--- config.mk ---
export PLATFORM = asap7
export DESIGN_NAME = irq_pending_ctrl
export DESIGN_NICKNAME = d
export VERILOG_FILES = /design/src/rtl/irq_pending_ctrl.sv
export SDC_FILE = /design/constraint.sdc
export NUM_CORES = 1
export LEC_CHECK = 0
export BUFFER_PORTS_ARGS = -buffer_cell BUFx3_ASAP7_75t_R
export CAP_MARGIN = 20
export CORE_MARGIN = 0.5
export CORE_UTILIZATION = 54
export CORNER = TC
export DETAILED_ROUTE_END_ITERATION = 6
export PLACE_DENSITY = 0.8
export SYNTH_ARGS = -nofsm -noshare
export SYNTH_HDL_FRONTEND = slang
export SYNTH_SLANG_ARGS = --single-unit
--- constraint.sdc ---
# times in ps, capacitances in fF
create_clock -name clk_i -period 320 [get_ports clk_i]
set_input_delay 64 -clock clk_i [delete_from_list [all_inputs] [get_ports clk_i]]
set_output_delay 64 -clock clk_i [all_outputs]
set_load 5 [all_outputs]
--- src/rtl/irq_pending_ctrl.sv ---
// irq_pending_ctrl
// Synchronises raw interrupt lines, qualifies each as edge- or level-sensitive
// into a pending register, masks it for the downstream priority encoder, and
// runs the request / acknowledge / end-of-interrupt handshake with the core.
// A single handler may be in service at a time; no nesting.

module irq_pending_ctrl #(
    parameter int unsigned      N_IRQ    = 8,              // 4, 8 or 16
    parameter int unsigned      ID_W     = 3,              // log2(N_IRQ)
    parameter logic [N_IRQ-1:0] EDGE_SEL = {N_IRQ{1'b1}}   // 1 = edge, 0 = level
) (
    input  logic             clk_i,
    input  logic             rst_ni,
    input  logic [N_IRQ-1:0] irq_i,
    input  logic             mask_we_i,
    input  logic [N_IRQ-1:0] mask_wdata_i,
    output logic [N_IRQ-1:0] mask_o,
    output logic [N_IRQ-1:0] pending_o,
    output logic             irq_req_o,
    input  logic             ack_i,
    input  logic [ID_W-1:0]  ack_id_i,
    input  logic             eoi_i,
    output logic             active_o,
    output logic [ID_W-1:0]  active_id_o,
    output logic             ack_err_o
);

    // Handshake states
    localparam logic [1:0] ST_IDLE   = 2'd0;
    localparam logic [1:0] ST_REQ    = 2'd1;
    localparam logic [1:0] ST_ACTIVE = 2'd2;

    logic [N_IRQ-1:0] r_s1;
    logic [N_IRQ-1:0] r_s2;
    logic [N_IRQ-1:0] r_s3;
    logic [N_IRQ-1:0] r_pending;
    logic [N_IRQ-1:0] r_mask;
    logic [1:0]       r_state;
    logic [ID_W-1:0]  r_active_id;
    logic             r_ack_err;

    logic [N_IRQ-1:0] w_pending_m;
    logic [N_IRQ-1:0] w_rise;
    logic [N_IRQ-1:0] w_ack_clr;
    logic [N_IRQ-1:0] w_pending_nxt;
    logic [1:0]       w_state_nxt;
    logic             w_ack_hit;
    logic             w_ack_ok;
    logic             w_ack_bad;

    assign w_pending_m = r_pending & r_mask;
    assign w_rise      = r_s2 & ~r_s3;

    // An ack is only meaningful while a request is outstanding; the ID must
    // point at a line that is both pending and enabled.
    assign w_ack_hit = w_pending_m[ack_id_i];
    assign w_ack_ok  = (r_state == ST_REQ) && ack_i &&  w_ack_hit;
    assign w_ack_bad = (r_state == ST_REQ) && ack_i && !w_ack_hit;

    assign mask_o      = r_mask;
    assign pending_o   = w_pending_m;
    assign irq_req_o   = (r_state == ST_REQ);
    assign active_o    = (r_state == ST_ACTIVE);
    assign active_id_o = r_active_id;
    assign ack_err_o   = r_ack_err;

    // One-hot clear vector for the line being accepted
    always_comb begin
        // NOTE: every combinational output gets a default first so no path
        // leaves it unassigned, which would infer a latch.
        w_ack_clr = '0;
        if (w_ack_ok) begin
            w_ack_clr = N_IRQ'(1) << ack_id_i;
        end
    end

    // Next pending value: edge lines latch rises (set beats clear), level lines follow s2
    always_comb begin
        w_pending_nxt = '0;
        for (int i = 0; i < N_IRQ; i++) begin
            if (EDGE_SEL[i]) begin
                w_pending_nxt[i] = w_rise[i] | (r_pending[i] & ~w_ack_clr[i]);
            end else begin
                w_pending_nxt[i] = r_s2[i];
            end
        end
    end

    // Handshake next-state decode
    always_comb begin
        w_state_nxt = r_state;
        case (r_state)
            ST_IDLE: begin
                if (|w_pending_m) begin
                    w_state_nxt = ST_REQ;
                end
            end
            ST_REQ: begin
                if (w_ack_ok) begin
                    w_state_nxt = ST_ACTIVE;
                end else if (w_pending_m == '0) begin
                    w_state_nxt = ST_IDLE;
                end
            end
            ST_ACTIVE: begin
                if (eoi_i) begin
                    w_state_nxt = ST_IDLE;
                end
            end
            default: w_state_nxt = ST_IDLE;
        endcase
    end

    // Two-flop synchroniser plus a third stage for edge detection
    always_ff @(posedge clk_i or negedge rst_ni) begin
        // NOTE: every register here, synchroniser included, has an explicit
        // reset value so a reset mid-handshake leaves no stale edge behind.
        if (!rst_ni) begin
            r_s1 <= '0;
            r_s2 <= '0;
            r_s3 <= '0;
        end else begin
            // NOTE: non-blocking assignments so each stage takes the previous
            // stage's old value and the chain really is three flops deep.
            r_s1 <= irq_i;
            r_s2 <= r_s1;
            r_s3 <= r_s2;
        end
    end

    // Pending register
    always_ff @(posedge clk_i or negedge rst_ni) begin
        if (!rst_ni) begin
            r_pending <= '0;
        end else begin
            r_pending <= w_pending_nxt;
        end
    end

    // Software enable mask
    always_ff @(posedge clk_i or negedge rst_ni) begin
        if (!rst_ni) begin
            r_mask <= '0;
        end else if (mask_we_i) begin
            r_mask <= mask_wdata_i;
        end
    end

    // Handshake state, in-service ID and ack error pulse
    always_ff @(posedge clk_i or negedge rst_ni) begin
        if (!rst_ni) begin
            r_state     <= ST_IDLE;
            r_active_id <= '0;
            r_ack_err   <= 1'b0;
        end else begin
            r_state   <= w_state_nxt;
            r_ack_err <= w_ack_bad;
            if (w_ack_ok) begin
                r_active_id <= ack_id_i;
            end
        end
    end

endmodule

--- asap7_excerpts/config.mk ---
# Some lines of asap7/config.mk
# A value set with ?= is a default, which the design's own settings replace.
export DONT_USE_CELLS          = *x1p*_ASAP7* *xp*_ASAP7*
export DONT_USE_CELLS          += SDF* ICG*
export MIN_ROUTING_LAYER       ?= M2
export MIN_CLK_ROUTING_LAYER   ?= M4
export MAX_ROUTING_LAYER       ?= M7
--- asap7_excerpts/tech.lef ---
# Some lines of asap7/lef/asap7_tech_1x_201209.lef
LAYER M1
  TYPE ROUTING ;
  DIRECTION VERTICAL ;
  PITCH 0.036 ;
  WIDTH 0.018 ;
END M1
LAYER M2
  TYPE ROUTING ;
  DIRECTION HORIZONTAL ;
  WIDTH 0.018 ;
  PITCH 0.045 0.036 ;
END M2
LAYER M3
  TYPE ROUTING ;
  DIRECTION VERTICAL ;
  PITCH 0.036 ;
  WIDTH 0.018 ;
END M3
LAYER M4
  TYPE ROUTING ;
  DIRECTION HORIZONTAL ;
  PITCH 0.048 ;
  WIDTH 0.024 ;
END M4
LAYER M5
  TYPE ROUTING ;
  DIRECTION VERTICAL ;
  PITCH 0.048 ;
  WIDTH 0.024 ;
END M5
LAYER M6
  TYPE ROUTING ;
  DIRECTION HORIZONTAL ;
  PITCH 0.064 ;
  WIDTH 0.032 ;
END M6
LAYER M7
  TYPE ROUTING ;
  DIRECTION VERTICAL ;
  PITCH 0.064 ;
  WIDTH 0.032 ;
  TYPE ROUTING ;
  DIRECTION VERTICAL ;
END M7
# Some lines of asap7/lef/asap7sc7p5t_28_R_1x_220121a.lef
SITE asap7sc7p5t
  CLASS CORE ;
  SIZE 0.054 BY 0.270 ;
END asap7sc7p5t
--- asap7_excerpts/setRC.tcl ---
# Some lines of asap7/setRC.tcl
# kohm/um and fF/um, for estimates until the routed wires are extracted.
set_layer_rc -layer M2 -resistance 4.62311E-02 -capacitance 1.84542E-01
set_layer_rc -layer M3 -resistance 3.63251E-02 -capacitance 1.53955E-01
set_layer_rc -layer M4 -resistance 2.03083E-02 -capacitance 1.89434E-01
set_layer_rc -layer M5 -resistance 1.93005E-02 -capacitance 1.71593E-01
set_layer_rc -layer M6 -resistance 1.18619E-02 -capacitance 1.76146E-01
set_layer_rc -layer M7 -resistance 1.25311E-02 -capacitance 1.47030E-01
set_wire_rc -signal -resistance 3.23151E-02 -capacitance 1.73323E-01
set_wire_rc -clock -resistance 5.13971E-02 -capacitance 1.44549E-01
--- asap7_excerpts/cells.lib ---
/* An excerpt, not the whole library; the values are those that the flow read. It holds, for a
   selection of cell families, the type with the most instances after synthesis of run 1. Some cells
   of the worst setup path after layout of run 1 are included. Delay tables are given for some arcs
   of that path. Where several tables fit an arc's edges, the slowest sets its delay; tables that
   set no delay on this path are left out. All files have the units and conditions of the first.
   Other cells, attributes and tables are omitted. */
/* asap7/lib/NLDM/asap7sc7p5t_AO_RVT_TT_nldm_211120.lib.gz */
library (asap7sc7p5t_AO_RVT_TT_nldm_211120) {
  delay_model : table_lookup;
  capacitive_load_unit (1,ff);
  leakage_power_unit : "1pW";
  time_unit : "1ps";
  voltage_unit : "1V";
  nom_temperature : 25;
  nom_voltage : 0.7;
  operating_conditions (PVT_0P7V_25C) {
    process : 1;
    temperature : 25;
    voltage : 0.7;
  }
  lu_table_template (delay_template_7x7_x1) {
    variable_1 : input_net_transition;
    variable_2 : total_output_net_capacitance;
  }
  cell (AO21x1_ASAP7_75t_R) {
    area : 0.08748;
    leakage_power () {
      value : 121.333;
    }
    pin (Y) {
      direction : output;
      function : "(A1 * A2) + (B)";
    }
    pin (A1) {
      direction : input;
      capacitance : 0.556025;
    }
    pin (A2) {
      direction : input;
      capacitance : 0.57002;
    }
    pin (B) {
      direction : input;
      capacitance : 0.570737;
    }
  }
  cell (AO32x2_ASAP7_75t_R) {
    area : 0.13122;
    pin (Y) {
      direction : output;
      function : "(A1 * A2 * A3) + (B1 * B2)";
      timing () {
        related_pin : "B2";
        timing_sense : positive_unate;
        timing_type : combinational;
        when : "(A1 * A2 * !A3 * B1)";
        cell_rise (delay_template_7x7_x1) {
          index_1 ("5, 10, 20, 40, 80, 160, 320");
          index_2 ("1.44, 2.88, 5.76, 11.52, 23.04, 46.08, 92.16");
          values ( \
            "28.0144, 32.4518, 39.7211, 52.232, 75.5453, 121.271, 212.387", \
            "29.1716, 33.6138, 40.8822, 53.3945, 76.7142, 122.433, 213.554", \
            "31.4281, 35.8646, 43.13, 55.6522, 78.9717, 124.694, 215.82", \
            "35.9406, 40.4015, 47.6577, 60.1954, 83.526, 129.256, 220.389", \
            "43.0247, 47.6374, 55.0738, 67.7577, 91.1832, 136.928, 228.057", \
            "53.3925, 58.2794, 65.9907, 78.8967, 102.453, 148.433, 239.513", \
            "67.1495, 72.5812, 80.7966, 94.1709, 117.903, 163.794, 255.066" \
          );
        }
      }
    }
    pin (A1) {
      direction : input;
      capacitance : 0.508399;
    }
    pin (A2) {
      direction : input;
      capacitance : 0.416656;
    }
    pin (A3) {
      direction : input;
      capacitance : 0.463995;
    }
    pin (B1) {
      direction : input;
      capacitance : 0.444464;
    }
    pin (B2) {
      direction : input;
      capacitance : 0.401344;
    }
  }
}
/* asap7/lib/NLDM/asap7sc7p5t_INVBUF_RVT_TT_nldm_220122.lib.gz */
library (asap7sc7p5t_INVBUF_RVT_TT_nldm_211120) {
  cell (INVx1_ASAP7_75t_R) {
    area : 0.04374;
    leakage_power () {
      value : 51.1588;
    }
    pin (Y) {
      direction : output;
      function : "!A";
    }
    pin (A) {
      direction : input;
      capacitance : 0.619928;
    }
  }
}
/* asap7/lib/NLDM/asap7sc7p5t_OA_RVT_TT_nldm_211120.lib.gz */
library (asap7sc7p5t_OA_RVT_TT_nldm_211120) {
  lu_table_template (delay_template_7x7_x1) {
    variable_1 : input_net_transition;
    variable_2 : total_output_net_capacitance;
  }
  cell (OA21x2_ASAP7_75t_R) {
    area : 0.10206;
    pin (Y) {
      direction : output;
      function : "(A1 * B) + (A2 * B)";
      timing () {
        related_pin : "A1";
        timing_sense : positive_unate;
        timing_type : combinational;
        cell_fall (delay_template_7x7_x1) {
          index_1 ("5, 10, 20, 40, 80, 160, 320");
          index_2 ("1.44, 2.88, 5.76, 11.52, 23.04, 46.08, 92.16");
          values ( \
            "23.8591, 27.3456, 33.0815, 43.1277, 62.1637, 99.7438, 174.61", \
            "25.1168, 28.5936, 34.3381, 44.4101, 63.4601, 101.034, 175.903", \
            "27.6404, 31.1131, 36.8611, 46.9376, 66.0017, 103.549, 178.44", \
            "32.2388, 35.7356, 41.5246, 51.5884, 70.4543, 108.009, 182.874", \
            "39.1001, 42.8197, 48.804, 59.0562, 78.017, 115.582, 190.418", \
            "49.133, 53.105, 59.41, 69.9982, 89.3092, 126.96, 201.885", \
            "63.2581, 67.6833, 74.4906, 85.5832, 104.962, 142.539, 217.486" \
          );
        }
      }
    }
    pin (A1) {
      direction : input;
      capacitance : 0.554684;
    }
    pin (A2) {
      direction : input;
      capacitance : 0.584891;
    }
    pin (B) {
      direction : input;
      capacitance : 0.572654;
    }
  }
}
/* asap7/lib/NLDM/asap7sc7p5t_SEQ_RVT_TT_nldm_220123.lib */
library (asap7sc7p5t_SEQ_RVT_TT_nldm_220123) {
  lu_table_template (delay_template_7x7) {
    variable_1 : input_net_transition;
    variable_2 : total_output_net_capacitance;
  }
  cell (DFFASRHQNx1_ASAP7_75t_R) {
    area : 0.37908;
    leakage_power () {
      value : 288.555;
    }
    pin (QN) {
      direction : output;
      function : "IQN";
      timing () {
        related_pin : "CLK";
        timing_sense : non_unate;
        timing_type : rising_edge;
        cell_fall (delay_template_7x7) {
          index_1 ("5, 10, 20, 40, 80, 160, 320");
          index_2 ("0.72, 1.44, 2.88, 5.76, 11.52, 23.04, 46.08");
          values ( \
            "52.3163, 58.133, 67.2161, 80.6453, 102.26, 141.037, 216.121", \
            "54.0278, 59.8579, 68.9454, 82.3745, 103.994, 142.767, 217.848", \
            "57.3852, 63.2169, 72.3062, 85.7377, 107.359, 146.133, 221.215", \
            "63.0432, 68.8819, 77.9739, 91.4094, 113.046, 151.79, 226.828", \
            "71.2421, 77.1001, 86.1947, 99.6339, 121.274, 160.028, 235.072", \
            "82.509, 88.3227, 97.4044, 110.844, 132.466, 171.227, 246.26", \
            "97.6352, 103.419, 112.47, 125.896, 147.549, 186.348, 261.403" \
          );
        }
      }
    }
    pin (CLK) {
      direction : input;
      capacitance : 0.462899;
    }
    pin (D) {
      direction : input;
      capacitance : 0.561679;
    }
    pin (RESETN) {
      direction : input;
      capacitance : 0.73979;
    }
    pin (SETN) {
      direction : input;
      capacitance : 1.07945;
    }
    ff (IQN,IQNN) {
      clear : "!SETN";
      clocked_on : "CLK";
      next_state : "!D";
      preset : "!RESETN";
    }
  }
}
/* asap7/lib/NLDM/asap7sc7p5t_SIMPLE_RVT_TT_nldm_211120.lib.gz */
library (asap7sc7p5t_SIMPLE_RVT_TT_nldm_211120) {
  cell (AND2x2_ASAP7_75t_R) {
    area : 0.08748;
    leakage_power () {
      value : 149.786;
    }
    pin (Y) {
      direction : output;
      function : "(A * B)";
    }
    pin (A) {
      direction : input;
      capacitance : 0.483326;
    }
    pin (B) {
      direction : input;
      capacitance : 0.526322;
    }
  }
  cell (NOR2x1_ASAP7_75t_R) {
    area : 0.08748;
    leakage_power () {
      value : 82.0628;
    }
    pin (Y) {
      direction : output;
      function : "(!A * !B)";
    }
    pin (A) {
      direction : input;
      capacitance : 1.00136;
    }
    pin (B) {
      direction : input;
      capacitance : 1.01718;
    }
  }
}
* Word-level counts from Yosys, hierarchy flattened
Cells that the tools add are included.
W data, S select, Z words.
** Storage, ports and cells
- Flip-flop bits (word level) :: 46
- Bits of input ports :: 24
- Output and inout bits :: 22
- Word-level logic and storage cells :: 58
** Operators by class
- Order comparisons :: 1
- Equality and inequality tests :: 5
- Shifts and indexed selects :: 1
- Muxes and demuxes :: 8
- Bitwise operators :: 27
- Reductions and logical operators :: 8
** Operators by type and width (count)
- $and A8 B8 Y8 :: 2
- $and A1 B1 Y1 :: 8
- $logic_not A8 Y1 :: 1
- $mux W2 :: 4
- $mux W8 :: 1
- $not A1 Y1 :: 8
- $not A8 Y8 :: 1
- $or A1 B1 Y1 :: 8
- $reduce_or A8 Y1 :: 1
- $shl A1 B3 Y8 const A :: 1
- $pmux W2 S3 :: 1
- $lt A3 B4 Y1 const B :: 1
- $ne A2 B2 Y1 const B :: 2
- $bmux W1 S3 :: 1
- $logic_and A1 B1 Y1 :: 3
- $ne A3 B1 Y1 const B :: 1
- $reduce_and A3 Y1 :: 1
- $eq A2 B1 Y1 const B :: 1
- $eq A2 B2 Y1 const B :: 1
- $logic_not A2 Y1 :: 1
- $logic_not A1 Y1 :: 1
- $mux W1 :: 1

* Longest topological paths before layout
Gate-level depths: netlist of run 1.
- Depth after elaboration :: 8
- Depth in mapped cells :: 6
- Gate-level depth less buffers :: 5

* Worst setup path after synthesis of run 1
Ideal clock, no wire load.
- Path kind :: input port to flip-flop
- Start point :: in ack_id_i[0]
- End point :: reg r_state[1]
- Library setup time :: 22.1 ps
- Arrival time :: 252.4 ps
- Data required time :: 297.9 ps
- Path slack :: 45.4 ps
- Stages on the path :: 6
- Path buffers :: 1
- Cell sequence :: BUFx6f > OR3x1 > OA211x2 > OA21x2 > AOI21x1 > AO32x2
** On the way
- Word-level cells in the longest chain between the ends :: 5
- Elaborated cells between the ends (all ways) :: 7
- Those cells by class :: 1 x eq/ne; 4 x mux; 2 x reduce/logical
** Ends and longest elaborated chain
- start: declaration :: line 21 : input logic [ID_W-1:0] ack_id_i,
- $bmux W1 S3 * :: line 56 : assign w_ack_hit = w_pending_m[ack_id_i];
- $mux W1 (not written as such) * :: line 56
- $logic_and A1 B1 Y1 * :: line 57 : assign w_ack_ok = (r_state == ST_REQ) && ack_i && w_ack_hit;
- $ne A3 B1 Y1 (no line) / $mux W2 (equally long branches)
- $reduce_and A3 Y1 (no line) / $pmux W2 S3 (equally long branches)
- end signal: assignment :: line 156 : r_state <= w_state_nxt;
- end: declaration :: line 38 : logic [1:0] r_state;
Every way passes the cells marked *; elsewhere a longest branch is shown, timed or not. The select of a mux whose other input is x is not followed.
A chain may end at the register's enable or synchronous reset.

* Worst setup path after layout of run 1
- Start point :: reg r_mask[0], in the netlist mask_o[0]
- End point :: reg r_state[1]
** On the way
- Word-level cells in the longest chain between the ends :: 6
- Elaborated cells between the ends (all ways) :: 11
- Those cells by class :: 2 x eq/ne; 4 x mux; 1 x bitwise; 4 x reduce/logical
** Ends and longest elaborated chain
- start: declaration :: line 37 : logic [N_IRQ-1:0] r_mask;
- start signal: assignment :: line 145 : r_mask <= mask_wdata_i;
- $and A8 B8 Y8 * :: line 51 : assign w_pending_m = r_pending & r_mask;
- $bmux W1 S3 :: line 56
- $mux W1 (not written as such) :: line 56
- $logic_and A1 B1 Y1 :: line 57
- $ne A3 B1 Y1 (no line) / $mux W2 (equally long branches)
- $reduce_and A3 Y1 (no line) / $pmux W2 S3 (equally long branches)
Marks and branches as above.

* The excerpt's cells in the synthesized netlist of run 1
** Instances and area
- DFFASRHQNx1 :: count 46, total area 17.438 sq um
- INVx1 :: count 44, total area 1.925 sq um
- NOR2x1 :: count 15, total area 1.312 sq um
- AO21x1 :: count 11, total area 0.962 sq um
- AND2x2 :: count 6, total area 0.525 sq um
- OA21x2 :: count 5, total area 0.510 sq um
- AO32x2 :: count 1, total area 0.131 sq um
- types not in the excerpt (17) :: count 43, total area 4.695 sq um
- total :: count 171, total area 27.498 sq um

* Worst setup path after layout of run 1, arc by arc
Loads are pin plus wire capacitance. Wire resistance can move a delay away from a plain table lookup.
** Start of the path
- Path kind :: flip-flop to flip-flop
- Launch clock arrival :: 55.1 ps
** Arc by arc
- DFFASRHQNx1 :: pins CLK -> QN, transitions rise -> fall, wire delay to the input 0.0 ps, input transition 41.8 ps, fanout 4, output load 3.92 fF, arc delay 82.9 ps, arrival at the output 138.0 ps
- OR3x1 :: pins B -> Y, transitions fall -> fall, wire delay to the input 0.6 ps, input transition 46.7 ps, fanout 1, output load 0.48 fF, arc delay 35.4 ps, arrival at the output 174.0 ps
- OA211x2 :: pins B -> Y, transitions fall -> fall, wire delay to the input 0.0 ps, input transition 10.9 ps, fanout 2, output load 1.25 fF, arc delay 36.6 ps, arrival at the output 210.6 ps
- OA21x2 :: pins A1 -> Y, transitions fall -> fall, wire delay to the input 0.1 ps, input transition 14.6 ps, fanout 4, output load 3.43 fF, arc delay 30.7 ps, arrival at the output 241.4 ps
- AOI21x1 :: pins B -> Y, transitions fall -> rise, wire delay to the input 0.3 ps, input transition 18.5 ps, fanout 6, output load 5.36 fF, arc delay 32.6 ps, arrival at the output 274.3 ps
- AO32x2 :: pins B2 -> Y, transitions rise -> rise, wire delay to the input 0.5 ps, input transition 54.4 ps, fanout 1, output load 0.66 fF, arc delay 36.0 ps, arrival at the output 310.8 ps
** At the end point
- Arrival time :: 310.9 ps
- Data required time :: 358.3 ps
- Path slack :: 47.5 ps

==> out/results.txt, run 1 <==
outcome: finished, final reports clean
final WL: 428 um
CP max stage delay: 83 ps
final worst-path setup slack: 47.5 ps
Max Clock Freq: 3670 MHz
Syn Area/Cell: 0.161 sq um
static leakage: 22.4 nW
unrepaired setup endpoints after global routing: no
Tmin final: 273 ps
core area: 49.7 sq um
H-tree depth: 2
GP Congestion: 0.525
Hold Violations, Final: 0
IO Pins: 46
wire length per cell: 1.31 um
CTS tree: done
Worst Hold Class: in -> async
Max Cap Viol: 0
n_diodes: 0
number of DRC markers in iteration 0: 12
fill cell count: 278
largest cells by area after synthesis: DFFASRHQNx1 (63%), INVx1 (7.0%), NOR2x1 (4.8%)
I/O Buffers: 45
DR vias/cell: 5.50
CP Max Fanout: 6
synth warn: 1
most frequent cells in the layout: DFFASRHQNx1 (46), TIEHIx1 (46), BUFx3 (46), INVx1 (44), NOR2x1 (15)
Place WS: 44.9 ps
Synth Instances: 171
ANT nets after route: 0
clock-pin slew on the worst setup and hold paths: 42 ps
multi-input logic area: 7.80 sq um
Slowest cell on crit path: DFFASRHQNx1
starting density of the core: 0.554
sequential share of the synthesized area: 0.634
Synth Register Bits: 46
Post-Syn Area: 27.5 sq um
# DRC: 0
chip height: 8.14 um
Max VDD drop: 2.47 mV
Pre-antenna DRT Iters: 2
# setup viols final: 0
Slew @ Worst Pin: 144 ps
Crit path max-delay family: compound AO/OA/AOI/OAI gates
Unique masters post-synth: 24
CTS Buf Count: 5
largest net degree at the start of global routing: 47
WP data required: 358 ps
post-DP HPWL: 329 um
Pwr Total: 0.355 mW
startpoint types: flip-flop
chip width: 8.14 um
vias in the first global route: 1703
GRT Total Usage: 0.0858
first-pass GRT wire length: 715 um
CP Buf/Inv Count: 0
Final Cycle Share: 0.852
# clock sinks: 46
via count: 1800
setup total negative slack: 0 ps
Longest Clk Path Bufs: 2
reg2reg start: mask_o[0]
Sequential Area: 17.4 sq um
Final Skew: 5.81 ps
Relative slew margins: 0.549
worst-path cell chain: OR3x1 > OA211x2 > OA21x2 > AOI21x1 > AO32x2
clock latency on the worst-skew pair: 56 ps
clock root buffer: BUFx2
area grow syn2layout: 30.5%
Yosys top cell area share: 0.634
die area: 66.2 sq um
Critical Path AT: 311 ps
final slew viol count: 0
Worst setup startpoint: mask_o[0]
fraction of layout cells with a size suffix above 1: 0.313
Worst Setup End Kind: flip-flop
std cell rows: 26
total gr overflow: 0
Synth area leader: DFFASRHQNx1
CP Class: reg -> reg
CTS resizes: 0
net count reported at finish: 298
pwr dens: 9880 nW/um^2
-- state kept, by name, indices dropped and copies added, names as in the netlist --
signal	cells
mask_o	8
r_pending	8
r_s1	8
r_s2	8
r_s3	8
active_id_o	3
r_state	2
ack_err_o	1
-- per-layer routing --
layer  track usage  routed length (um)  vias to the layer above
M2           0.181                 146                      963
M7               0                   0                        -
M5          0.0289                  16                        0
M1               -                   -                      700
M6               0                   0                        0
M3           0.178                 225                      109
M4          0.0326                  40                       28
-- power breakdown --
part           total [mW]  internal [mW]  switching [mW]  leakage (nW)
registers           0.172          0.159          0.0128          8.41
logic               0.108         0.0463          0.0614          13.4
clock network      0.0754         0.0219          0.0534         0.588
total               0.355          0.227           0.128          22.4
-- cell type report --
cell class                 instances  area share
sequential                        46       0.486
multi-input combinational         77       0.217
timing repair buffer              54       0.128
tie                               46      0.0561
inverter                          44      0.0536
tap                               52      0.0422
clock buffer                       6      0.0122
clock inverter                     2     0.00447
-- per-stage QoR --
stage	hold slack [ps]	util	area, sq um	std cells
finish	14.0	0.723	35.9	327
global route	11.0	0.723	35.9	327
CTS	15.7	0.723	35.9	327
detailed placement	47.5	0.699	34.7	311
global placement	46.7	0.699	34.7	311
floorplan	42.8	-	29.5	216
-- Yosys cell counts --
master and number:
OR2x2 3, OR4x1 4, OA33x2 1, DFFASRHQNx1 46, AOI22x1 3, BUFx6f 1
AND5x1 2, AOI21x1 4, AO32x2 1, AO22x2 3, AND3x2 1, NOR2x1 15
AND2x2 6, BUFx2 2, AO21x1 11, OR3x1 6, OA211x2 3, OA21x2 5
OR5x1 2, TIEHIx1 1, NAND2x1 4, INVx1 44, AO211x2 1, AND3x1 2
-- kinds of logic after synthesis --
group                  after synthesis  synth area share
AO/OA/AOI/OAI                       32             0.134
buffers and inverters               47            0.0806
flip-flops                          46             0.634
other                                1           0.00159
AND/OR/NAND/NOR                     45             0.150
-- final timing paths --
kind | to | depth (start not counted) | slack [ps]
hold / removal | mask_o[4] | 1 | 14
hold reg to reg | r_s2[2] | 1 | 42
max in group asynchronous | r_s3[6] | 1 | 261
setup reg to reg | r_state[1] | 5 | 47
setup / recovery | r_state[1] | 5 | 47
min in group clk_i | r_s1[5] | 2 | 17
-- what timing repair did --
item,in CTS,in global routing
hold buffers,8,0
setup buffers,0,0
endpoints found under the hold margin,8,0
No activity file was read; power rests on OpenSTA's default activity.
==> run 2, diff against run 1 <==
--- a/config.mk
+++ b/config.mk
@@ -7,6 +7,7 @@
 export LEC_CHECK = 0
 export BUFFER_PORTS_ARGS = -buffer_cell BUFx3_ASAP7_75t_R
 export CAP_MARGIN = 20
+export CORE_ASPECT_RATIO = 1.25
 export CORE_MARGIN = 0.5
 export CORE_UTILIZATION = 54
 export CORNER = TC
==> run 2 against run 1 <==
  * Clock-buffer cell count fell by 1
  * Combinational power is essentially flat
  * Total power fell by 0.84%
  * Maximum frequency up 1.7%
  * Highest routed layer unchanged
==> out/results.txt, run 2 (synthesized netlist as in run 1, its figures left out) <==
outcome: finished, final reports clean
M3 Routed Length: 224 um (-0.44%)
vias in the first global route: 1679 (-1.4%)
core area: 49.5 sq um (-0.38%)
Slew @ Worst Pin: 133 ps (-11.6 ps)
M2 Track Usage GR: 0.195 (+0.0139)
# clock sinks: 46 (unchanged)
via count: 1802 (+0.11%)
Critical Path AT: 204 ps (-107 ps)
Final Skew: 6.22 ps (+0.407 ps)
worst-path cell chain: INVx1 > AND2x2 > BUFx3
Global Route M4 Usage: 0.0247 (-0.00790)
GP Congestion: 0.501 (-4.5%)
total gr overflow: 0 (unchanged)
# setup viols final: 0 (unchanged)
n_diodes: 0 (unchanged)
die area: 66.3 sq um (+0.15%)
area grow syn2layout: 31.0%
net count reported at finish: 298 (unchanged)
CTS tree: done
CP Class: reg -> out
Max Cap Viol: 0 (unchanged)
std cell rows: 29 (+12%)
DR vias/cell: 5.43 (-1.4%)
final WL: 416 um (-2.8%)
final slew viol count: 0 (unchanged)
number of DRC markers in iteration 0: 30 (+18)
unrepaired setup endpoints after global routing: no
Final Cycle Share: 0.837 (-0.0144)
CTS Buf Count: 5 (unchanged)
wire length per cell: 1.25 um (-4.3%)
CTS resizes: 0 (unchanged)
Pwr Total: 0.352 mW (-0.84%)
static leakage: 22.3 nW (-0.19%)
gr busiest metal: M2
Tmin final: 268 ps (-4.60 ps)
Sequential Area: 17.4 sq um (unchanged)
chip height: 8.98 um (+10%)
postcts setup bufs: 0 (unchanged)
Pre-antenna DRT Iters: 2 (unchanged)
CP max stage delay: 79 ps (-4 ps)
clock root buffer: BUFx2
post-DP HPWL: 329 um (about the same)
WP data required: 256 ps (-102 ps)
Worst Hold Class: in -> reg
# DRC: 0 (unchanged)
CP Buf/Inv Count: 2 (+2)
CP Max Fanout: 4 (-2)
clock-pin slew on the worst setup and hold paths: 41 ps (about the same)
ANT nets after route: 0 (unchanged)
Worst Setup End Kind: primary output
Max VDD drop: 1.80 mV (-27%)
Max Clock Freq: 3730 MHz (+1.7%)
routed length on M2: 140 um (-4.1%)
global routing usage on M3: 0.184 (+0.00643)
Crit path max-delay family: flip-flops
startpoint types: flip-flop
multi-input logic area: 7.80 sq um (unchanged)
Relative slew margins: 0.585 (+0.0363)
Hold Violations, Final: 0 (unchanged)
Slowest cell on crit path: DFFASRHQNx1
GRT Total Usage: 0.0888 (+0.00305)
H-tree depth: 2 (unchanged)
largest net degree at the start of global routing: 47 (unchanged)
IO Pins: 46 (unchanged)
most frequent cells in the layout: DFFASRHQNx1 (46), TIEHIx1 (46), BUFx3 (46), INVx1 (44), NOR2x1 (15)
clock latency on the worst-skew pair: 55 ps (about the same)
Longest Clk Path Bufs: 2 (unchanged)
starting density of the core: 0.556 (+0.00212)
fraction of layout cells with a size suffix above 1: 0.310 (-0.00251)
setup total negative slack: 0 ps (unchanged)
M4 Wirelength: 38 um (-5.0%)
chip width: 7.38 um (-9.3%)
I/O Buffers: 45 (unchanged)
pwr dens: 9770 nW/um^2 (-1.2%)
first-pass GRT wire length: 709 um (-0.84%)
fill cell count: 276 (-0.72%)
# hold bufs at CTS: 8 (unchanged)
## run 2: cell count changes in the layout (fill, tap and decap cells not counted)
cell,previous run,this run
BUFx2,14,13
INVx3,1,0
INVx4,1,2
## run 2: area by class of cell
type                       instances  share of cell area
tap                               58              0.0470
clock inverter                     2             0.00486
multi-input combinational         77               0.217
sequential                        46               0.484
clock buffer                       5              0.0101
tie                               46              0.0559
timing repair buffer              54               0.128
inverter                          44              0.0534
## run 2: final timing paths
kind,from,to,slack (ps),cells after the start
min,irq_i[6],r_s1[6],16,2
max,r_state[1],active_o,52,3
max in group asynchronous,rst_ni,mask_o[6],263,1
min reg2reg,r_s1[2],r_s2[2],44,1
min in group asynchronous,rst_ni,r_s1[5],21,1
max reg2reg,mask_o[0],r_pending[5],54,6
## run 2: worst register-to-register path, stage by stage, from the launching register on
cell	delay, ps
DFFASRHQNx1	84
OR3x1	36
OA211x2	36
OA21x2	31
AOI21x1	28
BUFx3	32
AOI22x1	14
## run 2: metrics by stage
| step | cells | setup slack, ps | hold WS [ps] | instance area (sq um) | util |
|---|---|---|---|---|---|
| after floorplan | 216 | 45.4 | 42.8 | 29.5 | - |
| after detailed placement | 317 | 48.9 | 47.3 | 34.9 | 0.705 |
| final | 332 | 52.1 | 16.3 | 36.0 | 0.728 |
| after global routing | 332 | 43.3 | 10.3 | 36.0 | 0.728 |
| after global placement | 317 | 50.6 | 47.0 | 34.9 | 0.705 |
| after CTS | 332 | 51.8 | 14.8 | 36.0 | 0.728 |
## run 2: power breakdown
| group | switching, mW | internal [mW] |
|---|---|---|
| clock network | 0.0528 | 0.0192 |
| logic | 0.0615 | 0.0463 |
| registers | 0.0132 | 0.159 |
| total | 0.127 | 0.224 |
## run 2: metal layers
layer	share of wire	vias to the layer above
M7	0	-
M6	0	0
M5	0.034	0
M4	0.091	32
M3	0.54	103
M2	0.34	968
M1	-	699
==> run 3, diff against run 2 <==
--- a/config.mk
+++ b/config.mk
@@ -5,11 +5,12 @@
 export SDC_FILE = /design/constraint.sdc
 export NUM_CORES = 1
 export LEC_CHECK = 0
+export ABC_AREA = 1
 export BUFFER_PORTS_ARGS = -buffer_cell BUFx3_ASAP7_75t_R
 export CAP_MARGIN = 20
 export CORE_ASPECT_RATIO = 1.25
 export CORE_MARGIN = 0.5
-export CORE_UTILIZATION = 54
+export CORE_UTILIZATION = 55
 export CORNER = TC
 export DETAILED_ROUTE_END_ITERATION = 6
 export PLACE_DENSITY = 0.8
==> constraint.sdc (replaced) <==
# times in ps, capacitances in fF
create_clock -name clk_i -period 280 [get_ports clk_i]
set_input_delay 56 -clock clk_i [delete_from_list [all_inputs] [get_ports clk_i]]
set_output_delay 56 -clock clk_i [all_outputs]
set_load 5 [all_outputs]
==> run 3 against run 2 <==
  * Sequential cell count unchanged
  * Combinational power increased by 39%
  * Clock-buffer cell count increased by 2
  * Setup slack got worse by 31 ps
  * Routed wire length increased by 8.4%
  * Largest power group unchanged
  * Highest routed layer unchanged
==> out/results.txt, run 3 <==
sequential share of the synthesized area: 0.572 (-0.0619)
fill cell count: 292 (+5.8%)
Post-Syn Area: 30.5 sq um (+11%)
outcome: finished, final reports clean
most frequent cells in the layout: DFFASRHQNx1 (46), TIEHIx1 (46), BUFx3 (45), INVx1 (40), NAND2x1 (32)
core area: 53.4 sq um (+7.9%)
pwr dens: 11800 nW/um^2 (+21%)
WP data required: 224 ps (-32 ps)
Pre-antenna DRT Iters: 3 (+1)
ANT nets after route: 0 (unchanged)
die area: 71.4 sq um (+7.7%)
CP Max Fanout: 5 (+1)
Synth area leader: DFFASRHQNx1
clock root buffer: BUFx2
synth warn: 1 (unchanged)
GRT Total Usage: 0.0856 (-0.00325)
FFs w/ async S/R, synth: 1.00 (unchanged)
Relative slew margins: 0.578 (-0.00661)
Slew @ Worst Pin: 135 ps (+2.12 ps)
CTS tree: done
Layout Cells excl Fill: 358 (+7.8%)
IO Pins: 46 (unchanged)
n_diodes: 0 (unchanged)
clock-pin slew on the worst setup and hold paths: 44 ps (+3 ps)
total gr overflow: 0 (unchanged)
Critical Path AT: 203 ps (about the same)
Place WS: 33.3 ps (-15.6 ps)
first-pass GRT wire length: 765 um (+7.9%)
Hold WS: 8.65 ps (-7.67 ps)
static leakage: 24.7 nW (+11%)
unrepaired setup endpoints after global routing: no
chip height: 9.32 um (+3.8%)
final slew viol count: 0 (unchanged)
Synth Flop Type: DFFASRHQNx1
# DRC: 0 (unchanged)
Yosys top cell area share: 0.572 (-0.0619)
Tmin final: 259 ps
number of DRC markers in iteration 0: 27 (-10%)
Max Clock Freq: 3860 MHz
vias in the first global route: 1851 (+10%)
CTS Buf Count: 5 (unchanged)
Hold Violations, Final: 0 (unchanged)
setup total negative slack: 0 ps (unchanged)
Commonest cells post-synth: DFFASRHQNx1 (46), INVx1 (40), NAND2x1 (32), NOR2x1 (17), OAI21x1 (14)
clock latency on the worst-skew pair: 57 ps (about the same)
Synth Instances: 195 (+14%)
Unique masters post-synth: 21 (-13%)
startpoint types: flip-flop
Worst Setup End Kind: primary output
M3 Routed Length: 249 um (+11%)
Longest Clk Path Bufs: 2 (unchanged)
final worst-path setup slack: 21.0 ps (-31.1 ps)
final WL: 451 um (+8.4%)
# setup viols final: 0 (unchanged)
wire length per cell: 1.26 um (+0.54%)
Final Skew: 6.05 ps (-0.171 ps)
dpl cells: 342 (+7.9%)
starting density of the core: 0.571 (+0.0152)
M4 Wirelength: 30 um (-21%)
DR vias/cell: 5.17 (-4.7%)
largest net degree at the start of global routing: 47 (unchanged)
GP Congestion: 0.486 (-3.0%)
post-DP HPWL: 351 um (+6.9%)
fraction of layout cells with a size suffix above 1: 0.265 (-0.0451)
area grow syn2layout: 28.9%
# clock sinks: 46 (unchanged)
via count: 1851 (+2.7%)
I/O Buffers: 45 (unchanged)
largest cells by area after synthesis: DFFASRHQNx1 (57%), NAND2x1 (9.2%), INVx1 (5.7%)
Pwr Total: 0.463 mW (+32%)
Syn Area/Cell: 0.156 sq um (-2.8%)
CP Class: reg -> out
cell with the most instances after synthesis: DFFASRHQNx1
Max Cap Viol: 0 (unchanged)
routed length on M2: 153 um (+9.3%)
Max VDD drop: 2.83 mV (+57%)
chip width: 7.66 um (+3.7%)
net count reported at finish: 321 (+7.7%)
Final Cycle Share: 0.925
std cell rows: 30 (+3.4%)
Worst Hold Class: in -> reg
H-tree depth: 2 (unchanged)
Synth Register Bits: 46 (unchanged)
[run 3: cell types whose count changed after synthesis, moves of 3 or more]
cell     change
OA211x2      -3
INVx1        -4
AND2x2       -6
NAND2x2      +4
OR2x2        -3
OR3x1        -5
OR4x1        -4
OA21x2       -4
NOR2x2       +7
NAND2x1     +28
OAI21x1     +14
AO22x2       -3
[run 3: worst paths after layout]
check	to	slack, ps	startpoint	cells past startpoint
max	irq_req_o	21	r_state[1]	3
min	mask_o[5]	9	mask_wdata_i[5]	2
max reg2reg	active_id_o[1]	35	r_state[0]	6
min reg2reg	r_s2[1]	39	r_s1[1]	1
max in group asynchronous	r_s1[1]	231	rst_ni	1
min in group asynchronous	r_s1[6]	13	rst_ni	1
[run 3: cell families (layout without fill, tap and decap cells)]
logic type	after synthesis	count (layout)	synth area share
AO/OA/AOI/OAI	34	34	0.124
flip-flops	46	46	0.572
AND/OR/NAND/NOR	67	67	0.227
buffers and inverters	47	105	0.0756
other	1	46	0.00144
[run 3: stage by stage]
stage,util,area [sq um]
floorplan,-,32.4
global placement,0.709,37.8
detailed placement,0.709,37.8
CTS,0.736,39.3
global route,0.736,39.3
finish,0.736,39.3
[run 3: layout make-up]
cell class	count	area, sq um	area share
clock inverters	1	0.0729	0.00186
tie cells	46	2.01	0.0512
clock buffers	7	0.773	0.0197
flip-flops and latches	46	17.4	0.444
inverters	44	2.01	0.0512
multi-input cells	101	10.7	0.272
repair buffers	53	4.52	0.115
well taps	60	1.75	0.0446
[run 3: power breakdown]
| part | total, mW | switching (mW) | internal, mW |
|---|---|---|---|
| Combinational | 0.150 | 0.0942 | 0.0562 |
| Clock | 0.112 | 0.0621 | 0.0496 |
| Sequential | 0.201 | 0.0165 | 0.184 |
| Total | 0.463 | 0.173 | 0.290 |
[run 3: per-layer routing]
metal  GRT usage  part of all wire  vias to the layer above
M3         0.187              0.55                       83
M1             -                 -                      737
M2         0.170              0.34                      999
M4        0.0284             0.067                       32
M7             0                 0                        -
M6             0                 0                        0
M5        0.0333             0.042                        0
[run 3: worst max-delay path, cell delays in order, from the launching register on]
cell	delay (ps)
DFFASRHQNx1	84
INVx1	19
NOR2x1	15
BUFx3	28
[run 3: repair_timing]
item | 4_1_cts | 5_1_grt
hold buffers | 8 | 0
resized for setup | 0 | 0
endpoints found under the hold margin | 8 | 0
endpoints found under the setup margin | 0 | 0
setup buffers | 0 | 0
